This run uses the ASAP7 PDK with modified .lib files. The gates' delay, capacitance and power values were changed, so the results differ from those of the original ASAP7. The other PDK files (.lef, .gds, wire RC) are unchanged.

### src/rtl/fetch_controller.sv
// fetch_controller: instruction-fetch sequencer for the RV32 core.
// Owns the fetch PC, issues word-aligned requests to instruction memory,
// buffers returned words with their PCs in a small prefetch queue, and
// presents the queue head to decode with a valid/ready handshake.
// A redirect flushes the queue and any in-flight response and reloads the PC.
// Optional feature macro: FETCH_ZERO_HALT_EN. When it is defined, a returned
// word of zero stops fetching (HALT) until the next redirect or reset.
module fetch_controller #(
    parameter logic [31:0] RESET_PC = 32'h0000_0000,
    parameter int          DEPTH    = 2
) (
    input  logic        clk,
    input  logic        reset,
    output logic        imem_req,
    output logic [31:0] imem_addr,
    input  logic        imem_gnt,
    input  logic [31:0] imem_rdata,
    output logic        inst_valid,
    input  logic        inst_ready,
    output logic [31:0] inst,
    output logic [31:0] inst_pc,
    input  logic        redirect_valid,
    input  logic [31:0] redirect_pc,
    output logic        halted
);

    localparam int PW = (DEPTH > 1) ? $clog2(DEPTH) : 1;
    localparam int CW = PW + 1;
    localparam logic [CW:0] DEPTH_C = DEPTH[CW:0];

    logic [31:0]   pc_q;
    logic [31:0]   resp_pc;
    logic          inflight;
    logic [CW-1:0] count;
    logic [PW-1:0] rd_ptr;
    logic [PW-1:0] wr_ptr;
    logic [31:0]   q_inst [DEPTH];
    logic [31:0]   q_pc   [DEPTH];

    logic          running;
    logic          zero_word;
    logic          push;
    logic          pop;
    logic          accept;
    logic [CW:0]   occupancy;
    logic [CW:0]   limit;
    logic          unused_redirect_bits;

    assign unused_redirect_bits = ^redirect_pc[1:0];

    assign imem_addr  = pc_q;
    assign inst_valid = (count != '0);
    assign inst       = q_inst[rd_ptr];
    assign inst_pc    = q_pc[rd_ptr];

    // A request may only go out if its response is guaranteed a queue slot:
    // entries held plus the response in flight, minus the entry leaving now.
    assign occupancy = {1'b0, count} + {{CW{1'b0}}, inflight};
    assign limit     = DEPTH_C + {{CW{1'b0}}, inst_valid & inst_ready};
    assign imem_req  = !reset & running & !redirect_valid & (occupancy < limit);
    assign accept    = imem_req & imem_gnt;

    assign pop  = inst_valid & inst_ready & !redirect_valid;
    assign push = inflight & running & !redirect_valid & !zero_word;

`ifdef FETCH_ZERO_HALT_EN
    typedef enum logic {RUN, HALT} state_t;
    state_t state;

    assign running   = (state == RUN);
    assign halted    = (state == HALT);
    assign zero_word = inflight & running & (imem_rdata == 32'h0000_0000);

    // Run/halt sequencing: a zero word ends the program, redirect restarts it
    always_ff @(posedge clk) begin
        if (reset) begin
            state <= RUN;
        end else if (redirect_valid) begin
            state <= RUN;
        end else if (zero_word) begin
            state <= HALT;
        end
    end
`else
    assign running   = 1'b1;
    assign halted    = 1'b0;
    assign zero_word = 1'b0;
`endif

    // Fetch PC, in-flight tracking and prefetch queue; redirect flushes all speculative state
    always_ff @(posedge clk) begin
        if (reset) begin
            pc_q     <= RESET_PC;
            resp_pc  <= 32'h0000_0000;
            inflight <= 1'b0;
            count    <= '0;
            rd_ptr   <= '0;
            wr_ptr   <= '0;
            for (int i = 0; i < DEPTH; i++) begin
                q_inst[i] <= 32'h0000_0000;
                q_pc[i]   <= 32'h0000_0000;
            end
        end else begin
            inflight <= accept;
            if (accept) begin
                resp_pc <= pc_q;
            end
            if (redirect_valid) begin
                pc_q   <= {redirect_pc[31:2], 2'b00};
                count  <= '0;
                rd_ptr <= '0;
                wr_ptr <= '0;
            end else begin
                if (accept) begin
                    pc_q <= pc_q + 32'd4;
                end
                if (push) begin
                    q_inst[wr_ptr] <= imem_rdata;
                    q_pc[wr_ptr]   <= resp_pc;
                    wr_ptr         <= wr_ptr + PW'(1);
                end
                if (pop) begin
                    rd_ptr <= rd_ptr + PW'(1);
                end
                if (push && !pop) begin
                    count <= count + CW'(1);
                end else if (!push && pop) begin
                    count <= count - CW'(1);
                end
            end
        end
    end

endmodule

### config.mk
export PLATFORM = asap7
export DESIGN_NAME = fetch_controller
export DESIGN_NICKNAME = d
export VERILOG_FILES = /design/src/rtl/fetch_controller.sv
export SDC_FILE = /design/constraint.sdc
export NUM_CORES = 1
export LEC_CHECK = 0
export BUFFER_PORTS_ARGS = -buffer_cell BUFx4_ASAP7_75t_R
export CORE_ASPECT_RATIO = 0.8
export CORE_MARGIN = 1
export CORE_UTILIZATION = 40
export CORNER = WC
export CTS_CLUSTER_SIZE = 8
export DETAILED_ROUTE_END_ITERATION = 10
export PLACE_DENSITY = 0.64
export SLEW_MARGIN = 5
export SYNTH_ARGS = -nofsm -noshare
export SYNTH_HDL_FRONTEND = slang
export SYNTH_SLANG_ARGS = --single-unit
export WC_NLDM_LIB_FILES = /design/modified/asap7sc7p5t_AO_RVT_SS_nldm_211120.lib /design/modified/asap7sc7p5t_INVBUF_RVT_SS_nldm_220122.lib /design/modified/asap7sc7p5t_OA_RVT_SS_nldm_211120.lib /design/modified/asap7sc7p5t_SIMPLE_RVT_SS_nldm_211120.lib /design/modified/asap7sc7p5t_SEQ_RVT_SS_nldm_220123.lib
### constraint.sdc
# times in ps, capacitances in fF
create_clock -name clk -period 880 [get_ports clk]
set_clock_uncertainty 10 [all_clocks]
set_input_delay 176 -clock clk [delete_from_list [all_inputs] [get_ports clk]]
set_output_delay 176 -clock clk [all_outputs]
set_load 2 [all_outputs]
### asap7_excerpts/config.mk
# From asap7/config.mk (excerpt)
# The design's config.mk overrides what is set with ?=.
export DONT_USE_CELLS          = *x1p*_ASAP7* *xp*_ASAP7*
export DONT_USE_CELLS          += SDF* ICG*
export IO_PLACER_H             ?= M4
export IO_PLACER_V             ?= M5
export MIN_ROUTING_LAYER       ?= M2
export MIN_CLK_ROUTING_LAYER   ?= M4
export MAX_ROUTING_LAYER       ?= M7
### asap7_excerpts/tech.lef
# From asap7/lef/asap7_tech_1x_201209.lef (excerpt)
LAYER M1
  TYPE ROUTING ;
  DIRECTION VERTICAL ;
  PITCH 0.036 ;
  WIDTH 0.018 ;
END M1
LAYER M2
  TYPE ROUTING ;
  DIRECTION HORIZONTAL ;
  WIDTH 0.018 ;
  PITCH 0.045 0.036 ;
END M2
LAYER M3
  TYPE ROUTING ;
  DIRECTION VERTICAL ;
  PITCH 0.036 ;
  WIDTH 0.018 ;
END M3
LAYER M4
  TYPE ROUTING ;
  DIRECTION HORIZONTAL ;
  PITCH 0.048 ;
  WIDTH 0.024 ;
END M4
LAYER M5
  TYPE ROUTING ;
  DIRECTION VERTICAL ;
  PITCH 0.048 ;
  WIDTH 0.024 ;
END M5
LAYER M6
  TYPE ROUTING ;
  DIRECTION HORIZONTAL ;
  PITCH 0.064 ;
  WIDTH 0.032 ;
END M6
LAYER M7
  TYPE ROUTING ;
  DIRECTION VERTICAL ;
  PITCH 0.064 ;
  WIDTH 0.032 ;
  TYPE ROUTING ;
  DIRECTION VERTICAL ;
END M7
# From asap7/lef/asap7sc7p5t_28_R_1x_220121a.lef (excerpt)
SITE asap7sc7p5t
  CLASS CORE ;
  SIZE 0.054 BY 0.270 ;
END asap7sc7p5t
### asap7_excerpts/setRC.tcl
# From asap7/setRC.tcl (excerpt)
# Resistance in kohm and capacitance in fF, per um of wire. Final timing uses extracted values instead.
set_layer_rc -layer M2 -resistance 4.62311E-02 -capacitance 1.84542E-01
set_layer_rc -layer M3 -resistance 3.63251E-02 -capacitance 1.53955E-01
set_layer_rc -layer M4 -resistance 2.03083E-02 -capacitance 1.89434E-01
set_layer_rc -layer M5 -resistance 1.93005E-02 -capacitance 1.71593E-01
set_layer_rc -layer M6 -resistance 1.18619E-02 -capacitance 1.76146E-01
set_layer_rc -layer M7 -resistance 1.25311E-02 -capacitance 1.47030E-01
set_wire_rc -signal -resistance 3.23151E-02 -capacitance 1.73323E-01
set_wire_rc -clock -resistance 5.13971E-02 -capacitance 1.44549E-01
### asap7_excerpts/modified/cells.lib
/* modified .lib: these are not the original PDK's values */
/* An excerpt, not the whole library; the values are the modified ones that the flow read. Cells:
   for some kinds of gate, the type with the most instances after synthesis. It also covers part of
   the worst setup path after layout. Delay tables are given for some arcs of that path, cut to the
   rows and columns near its slews and loads. Where several tables fit an arc's edges, the slowest
   sets its delay; tables that set no delay on this path are left out. The other tables are samples,
   cut to their first index points. All files have the units and conditions of the first. Other
   cells, attributes and tables are omitted. */
/* /design/modified/asap7sc7p5t_AO_RVT_SS_nldm_211120.lib (modified) */
library (asap7sc7p5t_AO_RVT_SS_nldm_211120) {
  delay_model : table_lookup;
  capacitive_load_unit (1,ff);
  leakage_power_unit : "1pW";
  time_unit : "1ps";
  voltage_unit : "1V";
  input_threshold_pct_fall : 50;
  input_threshold_pct_rise : 50;
  nom_voltage : 0.63;
  output_threshold_pct_fall : 50;
  output_threshold_pct_rise : 50;
  slew_lower_threshold_pct_fall : 10;
  slew_lower_threshold_pct_rise : 10;
  slew_upper_threshold_pct_fall : 90;
  slew_upper_threshold_pct_rise : 90;
  lu_table_template (delay_template_7x7_x1) {
    variable_1 : input_net_transition;
    variable_2 : total_output_net_capacitance;
  }
  cell (AO22x1_ASAP7_75t_R) {
    area : 0.13122;
    pin (Y) {
      direction : output;
      function : "(A1 * A2) + (B1 * B2)";
      timing () {
        related_pin : "B1";
        timing_sense : positive_unate;
        timing_type : combinational;
        when : "(!A1 * A2 * B2)";
        cell_fall (delay_template_7x7_x1) {
          index_1 ("10, 20, 40");
          index_2 ("0.72, 1.44, 2.88, 5.76");
          values ( \
            "55.9786, 63.3058, 75.5907, 97.2696", \
            "60.1148, 67.4707, 79.7461, 101.441", \
            "69.3882, 76.7819, 88.9745, 110.654" \
          );
        }
      }
    }
    pin (A1) {
      direction : input;
      capacitance : 0.319622;
      rise_capacitance : 0.319622;
      fall_capacitance : 0.318336;
    }
    pin (A2) {
      direction : input;
      capacitance : 0.350225;
      rise_capacitance : 0.34804;
      fall_capacitance : 0.350225;
    }
    pin (B1) {
      direction : input;
      capacitance : 0.340225;
      rise_capacitance : 0.340225;
      fall_capacitance : 0.335824;
    }
    pin (B2) {
      direction : input;
      capacitance : 0.363751;
      rise_capacitance : 0.363751;
      fall_capacitance : 0.363582;
    }
  }
  cell (AO32x1_ASAP7_75t_R) {
    area : 0.11664;
    leakage_power () {
      value : 2468.1;
    }
    pin (Y) {
      direction : output;
      function : "(A1 * A2 * A3) + (B1 * B2)";
    }
    pin (A1) {
      direction : input;
      capacitance : 0.42962;
      rise_capacitance : 0.426978;
      fall_capacitance : 0.42962;
    }
    pin (A2) {
      direction : input;
      capacitance : 0.352226;
      rise_capacitance : 0.352226;
      fall_capacitance : 0.349758;
    }
    pin (A3) {
      direction : input;
      capacitance : 0.396662;
      rise_capacitance : 0.396662;
      fall_capacitance : 0.393147;
    }
    pin (B1) {
      direction : input;
      capacitance : 0.382161;
      rise_capacitance : 0.382161;
      fall_capacitance : 0.381944;
    }
    pin (B2) {
      direction : input;
      capacitance : 0.343246;
      rise_capacitance : 0.343246;
      fall_capacitance : 0.339392;
    }
  }
}
/* /design/modified/asap7sc7p5t_INVBUF_RVT_SS_nldm_220122.lib (modified) */
library (asap7sc7p5t_INVBUF_RVT_SS_nldm_211120) {
  lu_table_template (delay_template_7x7_x1) {
    variable_1 : input_net_transition;
    variable_2 : total_output_net_capacitance;
  }
  cell (BUFx2_ASAP7_75t_R) {
    area : 0.0729;
    leakage_power () {
      value : 3488.92;
    }
    pin (Y) {
      direction : output;
      function : "A";
      timing () {
        related_pin : "A";
        timing_sense : positive_unate;
        timing_type : combinational;
        cell_fall (delay_template_7x7_x1) {
          index_1 ("40, 80, 160");
          index_2 ("2.88, 5.76, 11.52, 23.04");
          values ( \
            "52.2352, 61.4417, 78.2331, 111.062", \
            "65.5797, 75.1404, 92.2, 124.988", \
            "83.1774, 93.2394, 110.738, 143.738" \
          );
        }
      }
    }
    pin (A) {
      direction : input;
      capacitance : 0.54702;
      rise_capacitance : 0.54702;
      fall_capacitance : 0.546885;
    }
  }
  cell (INVx1_ASAP7_75t_R) {
    area : 0.04374;
    leakage_power () {
      value : 1442.6;
    }
    pin (Y) {
      direction : output;
      function : "!A";
      timing () {
        related_pin : "A";
        timing_sense : negative_unate;
        timing_type : combinational;
        cell_rise (delay_template_7x7_x1) {
          index_1 ("5, 10, 20");
          index_2 ("0.72, 1.44, 2.88");
          values ( \
            "10.0354, 14.7695, 24.1175", \
            "11.8226, 16.5894, 25.948", \
            "15.3621, 20.2291, 29.6088" \
          );
        }
      }
    }
    pin (A) {
      direction : input;
      capacitance : 0.578766;
      rise_capacitance : 0.578766;
      fall_capacitance : 0.578112;
    }
  }
}
/* /design/modified/asap7sc7p5t_OA_RVT_SS_nldm_211120.lib (modified) */
library (asap7sc7p5t_OA_RVT_SS_nldm_211120) {
  lu_table_template (delay_template_7x7_x1) {
    variable_1 : input_net_transition;
    variable_2 : total_output_net_capacitance;
  }
  power_lut_template (power_template_7x7_x1) {
    variable_1 : input_transition_time;
    variable_2 : total_output_net_capacitance;
  }
  cell (OA21x2_ASAP7_75t_R) {
    area : 0.10206;
    leakage_power () {
      value : 2445.77;
    }
    pin (Y) {
      direction : output;
      function : "(A1 * B) + (A2 * B)";
      timing () {
        related_pin : "A1";
        timing_sense : positive_unate;
        timing_type : combinational;
        cell_rise (delay_template_7x7_x1) {
          index_1 ("5, 10");
          index_2 ("1.44, 2.88, 5.76");
          values ( \
            "42.2762, 50.3993, 64.5772", \
            "44.4198, 52.554, 66.7366" \
          );
        }
      }
      internal_power () {
        related_pin : "B";
        when : "(!A1 * A2)";
        rise_power (power_template_7x7_x1) {
          index_1 ("5, 10");
          index_2 ("1.44, 2.88, 5.76");
          values ( \
            "0.130771, 0.136516, 0.141868", \
            "0.128942, 0.134484, 0.139928" \
          );
        }
      }
    }
    pin (A1) {
      direction : input;
      capacitance : 0.538655;
      rise_capacitance : 0.533748;
      fall_capacitance : 0.538655;
    }
    pin (A2) {
      direction : input;
      capacitance : 0.57007;
      rise_capacitance : 0.57007;
      fall_capacitance : 0.569252;
    }
    pin (B) {
      direction : input;
      capacitance : 0.558188;
      rise_capacitance : 0.558188;
      fall_capacitance : 0.551824;
    }
  }
}
/* /design/modified/asap7sc7p5t_SIMPLE_RVT_SS_nldm_211120.lib (modified) */
library (asap7sc7p5t_SIMPLE_RVT_SS_nldm_211120) {
  lu_table_template (delay_template_7x7_x1) {
    variable_1 : input_net_transition;
    variable_2 : total_output_net_capacitance;
  }
  power_lut_template (power_template_7x7_x1) {
    variable_1 : input_transition_time;
    variable_2 : total_output_net_capacitance;
  }
  cell (AND2x2_ASAP7_75t_R) {
    area : 0.08748;
    pin (Y) {
      direction : output;
      function : "(A * B)";
      timing () {
        related_pin : "B";
        timing_sense : positive_unate;
        timing_type : combinational;
        cell_fall (delay_template_7x7_x1) {
          index_1 ("20, 40, 80");
          index_2 ("1.44, 2.88, 5.76");
          values ( \
            "55.9563, 63.7596, 77.0036", \
            "67.9103, 75.5707, 88.6644", \
            "86.405, 94.7689, 108.397" \
          );
        }
      }
    }
    pin (A) {
      direction : input;
      capacitance : 0.380372;
      rise_capacitance : 0.380372;
      fall_capacitance : 0.371581;
    }
    pin (B) {
      direction : input;
      capacitance : 0.41683;
      rise_capacitance : 0.416405;
      fall_capacitance : 0.41683;
    }
  }
  cell (AND3x1_ASAP7_75t_R) {
    area : 0.08748;
    leakage_power () {
      value : 2940.21;
    }
    pin (Y) {
      direction : output;
      function : "(A * B * C)";
    }
    pin (A) {
      direction : input;
      capacitance : 0.466368;
      rise_capacitance : 0.464989;
      fall_capacitance : 0.466368;
    }
    pin (B) {
      direction : input;
      capacitance : 0.434463;
      rise_capacitance : 0.434463;
      fall_capacitance : 0.426686;
    }
    pin (C) {
      direction : input;
      capacitance : 0.433792;
      rise_capacitance : 0.433792;
      fall_capacitance : 0.424512;
    }
  }
  cell (NAND2x1_ASAP7_75t_R) {
    area : 0.08748;
    leakage_power () {
      value : 1060.7;
    }
    pin (Y) {
      direction : output;
      function : "(!A) + (!B)";
      timing () {
        related_pin : "A";
        timing_sense : negative_unate;
        timing_type : combinational;
        cell_rise (delay_template_7x7_x1) {
          index_1 ("5, 10");
          index_2 ("0.72, 1.44");
          values ( \
            "20.6818, 27.2397", \
            "22.9535, 29.5678" \
          );
        }
      }
      internal_power () {
        related_pin : "B";
        rise_power (power_template_7x7_x1) {
          index_1 ("5, 10");
          index_2 ("0.72, 1.44, 2.88");
          values ( \
            "0.153286, 0.15808, 0.161568", \
            "0.14699, 0.152994, 0.157152" \
          );
        }
      }
    }
    pin (A) {
      direction : input;
      capacitance : 0.906401;
      rise_capacitance : 0.906401;
      fall_capacitance : 0.874572;
    }
    pin (B) {
      direction : input;
      capacitance : 0.905955;
      rise_capacitance : 0.905865;
      fall_capacitance : 0.905955;
    }
  }
  cell (NOR2x1_ASAP7_75t_R) {
    area : 0.08748;
    leakage_power () {
      value : 2177.57;
    }
    pin (Y) {
      direction : output;
      function : "(!A * !B)";
      timing () {
        related_pin : "A";
        timing_sense : negative_unate;
        timing_type : combinational;
        cell_rise (delay_template_7x7_x1) {
          index_1 ("5, 10, 20");
          index_2 ("0.72, 1.44, 2.88");
          values ( \
            "19.5226, 26.0327, 38.9109", \
            "21.8075, 28.366, 41.2971", \
            "25.7631, 32.3705, 45.3803" \
          );
        }
      }
    }
    pin (A) {
      direction : input;
      capacitance : 1.16585;
      rise_capacitance : 1.13223;
      fall_capacitance : 1.16585;
    }
    pin (B) {
      direction : input;
      capacitance : 1.18501;
      rise_capacitance : 1.18501;
      fall_capacitance : 1.18287;
    }
  }
  cell (OR2x2_ASAP7_75t_R) {
    area : 0.08748;
    pin (Y) {
      direction : output;
      function : "(A) + (B)";
      timing () {
        related_pin : "A";
        timing_sense : positive_unate;
        timing_type : combinational;
        cell_fall (delay_template_7x7_x1) {
          index_1 ("40, 80, 160");
          index_2 ("1.44, 2.88, 5.76");
          values ( \
            "69.9678, 78.1903, 91.8751", \
            "82.3243, 90.9976, 104.913", \
            "98.6312, 107.701, 122.489" \
          );
        }
      }
    }
    pin (A) {
      direction : input;
      capacitance : 0.525068;
      rise_capacitance : 0.515754;
      fall_capacitance : 0.525068;
    }
    pin (B) {
      direction : input;
      capacitance : 0.540371;
      rise_capacitance : 0.540371;
      fall_capacitance : 0.539255;
    }
  }
  cell (OR3x1_ASAP7_75t_R) {
    area : 0.08748;
    leakage_power () {
      value : 1730.51;
    }
    pin (Y) {
      direction : output;
      function : "(A) + (B) + (C)";
    }
    pin (A) {
      direction : input;
      capacitance : 0.609589;
      rise_capacitance : 0.609589;
      fall_capacitance : 0.608767;
    }
    pin (B) {
      direction : input;
      capacitance : 0.567102;
      rise_capacitance : 0.559783;
      fall_capacitance : 0.567102;
    }
    pin (C) {
      direction : input;
      capacitance : 0.567681;
      rise_capacitance : 0.557764;
      fall_capacitance : 0.567681;
    }
  }
  cell (TIELOx1_ASAP7_75t_R) {
    area : 0.04374;
    leakage_power () {
      value : 2.03783;
    }
    pin (L) {
      direction : output;
      function : "0";
    }
  }
  cell (XNOR2x2_ASAP7_75t_R) {
    area : 0.16038;
    leakage_power () {
      value : 3673.56;
    }
    pin (Y) {
      direction : output;
      function : "(A * B) + (!A * !B)";
      timing () {
        related_pin : "A";
        timing_sense : positive_unate;
        timing_type : combinational;
        when : "B";
        cell_rise (delay_template_7x7_x1) {
          index_1 ("5, 10");
          index_2 ("1.44, 2.88, 5.76");
          values ( \
            "30.6146, 36.2645, 46.0266", \
            "31.8851, 37.5371, 47.3001" \
          );
        }
      }
    }
    pin (A) {
      direction : input;
      capacitance : 1.00143;
      rise_capacitance : 1.00053;
      fall_capacitance : 1.00143;
    }
    pin (B) {
      direction : input;
      capacitance : 0.953258;
      rise_capacitance : 0.953258;
      fall_capacitance : 0.858749;
    }
  }
}
/* /design/modified/asap7sc7p5t_SEQ_RVT_SS_nldm_220123.lib (modified) */
library (asap7sc7p5t_SEQ_RVT_SS_nldm_220123) {
  lu_table_template (delay_template_7x7) {
    variable_1 : input_net_transition;
    variable_2 : total_output_net_capacitance;
  }
  power_lut_template (passive_power_template_7x1) {
    variable_1 : input_transition_time;
  }
  cell (DFFHQNx1_ASAP7_75t_R) {
    area : 0.2916;
    leakage_power () {
      value : 4690.88;
    }
    pin (QN) {
      direction : output;
      function : "IQN";
      timing () {
        related_pin : "CLK";
        timing_sense : non_unate;
        timing_type : rising_edge;
        cell_fall (delay_template_7x7) {
          index_1 ("10, 20, 40, 80");
          index_2 ("1.44, 2.88, 5.76");
          values ( \
            "129.659, 151.128, 182.361", \
            "135.593, 157.047, 188.293", \
            "146.791, 168.249, 199.501", \
            "164.225, 185.674, 216.923" \
          );
        }
      }
    }
    pin (CLK) {
      direction : input;
      capacitance : 0.410907;
      rise_capacitance : 0.410842;
      fall_capacitance : 0.410907;
      internal_power () {
        when : "(!D * !QN)";
        fall_power (passive_power_template_7x1) {
          index_1 ("5, 10, 20");
          values ( \
            "0.365555, 0.363851, 0.360533" \
          );
        }
      }
    }
    pin (D) {
      direction : input;
      capacitance : 0.482748;
      rise_capacitance : 0.482748;
      fall_capacitance : 0.477164;
    }
    ff (IQN,IQNN) {
      clocked_on : "CLK";
      next_state : "!D";
    }
  }
}
The following results are with the modified .lib, not the original.
# --- Use of the excerpt's cells after synthesis ---
synth_cell_usage:
  columns: ["lib_cell", "count", "total_area_um2"]
  rows:
  - ["DFFHQNx1", 190, 55.404]
  - ["INVx1", 136, 5.949]
  - ["OA21x2", 119, 12.145]
  - ["BUFx2", 114, 8.311]
  - ["NAND2x1", 96, 8.398]
  - ["OR3x1", 55, 4.811]
  - ["AO32x1", 44, 5.132]
  - ["NOR2x1", 27, 2.362]
  - ["AND3x1", 11, 0.962]
  - ["OR2x2", 9, 0.787]
  - ["AND2x2", 8, 0.700]
  - ["AO22x1", 7, 0.919]
  - ["XNOR2x2", 1, 0.160]
  - ["TIELOx1", 1, 0.044]
  - ["other types (17)", 203, 23.940]
  - ["total", 1021, 130.024]

# --- Worst setup path after layout, arc by arc ---
# With extracted wires. A load is pins plus wire; the timer also models wire resistance, so a delay can differ from the table's value at that load.
layout_path_start:
  kind: "register to output"
  launch_clk_at_ps: 156.8
layout_arcs:
  columns: ["lib_cell", "pins", "edge_in_out", "input_wire_delay_ps", "in_slew_ps", "fanout", "load_cap_fF", "cell_delay_ps", "t_out_ps"]
  rows:
  - ["DFFHQNx1", "CLK->QN", "rise->fall", 0.0, 35.2, 3, 2.03, 152.9, 309.7]
  - ["OR2x2", "A->Y", "fall->fall", 0.2, 77.2, 3, 1.97, 84.6, 394.5]
  - ["AO22x1", "B1->Y", "fall->fall", 0.1, 34.6, 2, 1.60, 75.5, 470.1]
  - ["BUFx2", "A->Y", "fall->fall", 0.1, 41.1, 11, 7.46, 66.2, 536.4]
  - ["AND2x2", "B->Y", "fall->fall", 0.4, 54.3, 1, 0.72, 70.6, 607.4]
  - ["BUFx4", "A->Y", "fall->fall", 0.0, 21.3, 1, 3.23, 53.6, 661.0]
layout_capture:
  t_arrival_ps: 662.0
  required_time_ps: 694.0
  slack_ps: 32.0

The following results are with the modified .lib, not the original.
==> out/results.tsv <==
metric	value	unit
outcome	finished, final reports clean	
first_pass_iters	4	
clock_path_buffers	2	
die_h	18.13	um
hold_viol	0	
grt_use_total	0.08498	
hp-start	imem_rdata[19]	
num_antenna_cells	0	
powerDensity	2689	nW/um^2
ant_nets	0	
ios	168	
globalRouteOverflowTotal	0	
drv_cap	0	
rsz0062_at_grt	false	
slew_headroom	0.1957	
drt_iter0_drc	200	
mappedNetlistArea	130.0	sq um
wl_m3	1285	um
max_freq	1179	MHz
cts_buffers	17	
synth_cell_types	31	
cp.arrival	662	ps
wl_m4	260	um
yosys_register_bits	190	
die_area	401.6	sq um
ff_latch_area	55.43	sq um
tns	0	ps
cts_tree	built	
grt_pass1_wl	4348	um
setup_viol	0	
clk_pin_slew_worst_paths	36	ps
design_area	153.0	sq um
syn_inst	1021	
avgSynthCellArea	0.1273	sq um
cp_data_required_time	694	ps
final_common_cell	DFFHQNx1	
crit_start	inflight	
dp.cells	1212	
cts_hold_buf	0	
hold_path_class	input port to flop	
r2r_start	imem_addr[5]	
grt_max_degree	93	
routed_wl	2851	um
cts-root-buf	BUFx4	
crit_fanout	11	
pre_cts_ws	65.50	ps
drc	0	
final_cell_mix	DFFHQNx1 (189), BUFx4 (161), INVx1 (135), OA21x2 (119), NAND2x1 (96)	
fin_crit	848.0	ps
fin_cells	1247	
fin_nets	1185	
vias	9356	
peakVddDrop	0.001064	V
seq_area_frac_synth	0.4261	
placed_cell_area	143.9	sq um
gp_congestion	0.5339	
cts.htree.levels	4	
core-area	320.0	sq um
die_w	22.16	um
worstSetupPathType	flop to primary output	
p_leak	3293	nW
wire_per_inst	2.286	um
io_buffers	160	
initial_core_util	0.4063	
insertion_delay	158	ps
area_growth	17.64	%
nFillCells	1590	
dp_hpwl	1910	um
power.total	0.4112	mW
grt_pass1_vias	8320	
slew_viol_final	0	
yosys_warnings	1	
drive_gt1_frac	0.3543	
layout_setup_ws	32.04	ps
viasPerCell	7.503	
drt-m2-wl	1211	um
worst_pin_slew	257.4	ps
critPathLaunchType	flop	
critPathCaptureType	primary output	
numClockSinks	190	
num_rows	59	
multi_input_area	59.97	sq um
finalCritPeriodShare	0.9636	
Yosys cell counts:
library cell    n  area, sq um
AOI22x1         7        1.021
NAND3x1         1       0.1604
OAI22x1        30        4.374
OR5x1           4       0.4666
OAI21x1        34        3.966
XOR2x2          1       0.1604
OR3x1          55        4.811
DFFHQNx1      190        55.40
OA211x2        37        4.316
OA31x2          1       0.2187
BUFx2         114        8.311
AO221x1         4       0.5832
OA21x2        119        12.15
BUFx3           4       0.3499
AOI21x1        11        1.283
INVx1         136        5.949
NOR2x1         27        2.362
AND5x1          1       0.1166
OR4x1          19        1.939
NAND2x1        96        8.398
AND4x1          4       0.4082
AO21x1         37        3.237
OR2x2           9       0.7873
NOR3x1          4       0.6415
XNOR2x2         1       0.1604
AOI211x1        4       0.6998
AO32x1         44        5.132
AND2x2          8       0.6998
AND3x1         11       0.9623
TIELOx1         1      0.04374
AO22x1          7       0.9185
repair_timing:
item                                   CTS  global route
resized for setup                        0             0
gates cloned                             0             0
endpoints found under the hold margin    0             0
setup buffers                            1             2
setup endpoints to repair                1             1
area by class of cell:
cell class / instances / area share
tie cells: 5 / 0.001430
repair buffers: 190 / 0.1249
multi-input cells: 576 / 0.3920
flip-flops and latches: 190 / 0.3624
clock inverters: 12 / 0.02707
inverters: 136 / 0.03908
well taps: 118 / 0.02250
clock buffers: 20 / 0.03060
layer usage:
layer	part of all wire	global-route usage	up-vias
M1	-	-	3653
M4	0.091	0.02841	118
M5	0.033	0.02168	0
M3	0.45	0.1572	500
M6	0	0	0
M2	0.42	0.2105	5085
M7	0	0	-
final timing paths:
kind	endpoint	slack, ps	cells past startpoint
max reg2reg	imem_addr[22]	93	5
max	imem_req	32	5
min	q_inst[0][19]	55	2
min reg2reg	q_pc[0][28]	126	1
state kept, by name (all words and copies together) (netlist names), named ones only:
| name | cells |
|---|---|
| q_inst | 64 |
| count | 2 |
| q_pc | 60 |
| imem_addr | 30 |
| wr_ptr | 1 |
| rd_ptr | 1 |
| inflight | 1 |
| resp_pc | 30 |
kinds of logic (layout without fill, tap and decap cells):
kind of cell    Yosys count  after routing  synth area share
buf+inv                 254            358            0.1124
simple gates            239            239            0.1673
flops                   190            190            0.4261
compound gates          335            335            0.2914
xor+xnor                  2              2          0.002467
other cells               1              5         0.0003364
power breakdown:
| group | switching [mW] | internal [mW] |
|---|---|---|
| Clock | 0.0906 | 0.104 |
| Combinational | 0.0197 | 0.0210 |
| Sequential | 0.00532 | 0.167 |
through the flow:
stage / utilization / hold slack, ps
2_1_floorplan: - / 122.3
3_3_place_gp: 0.4497 / 124.9
3_5_place_dp: 0.4497 / 125.8
4_1_cts: 0.4775 / 48.69
5_1_grt: 0.4780 / 43.72
6_report: 0.4780 / 55.02
worst max-delay path: stages (launching register included):
cell and delay (ps):
DFFHQNx1 153, OR2x2 85, AO22x1 76, BUFx2 66
AND2x2 71, BUFx4 54
No activity file was read; power rests on OpenSTA's default activity.
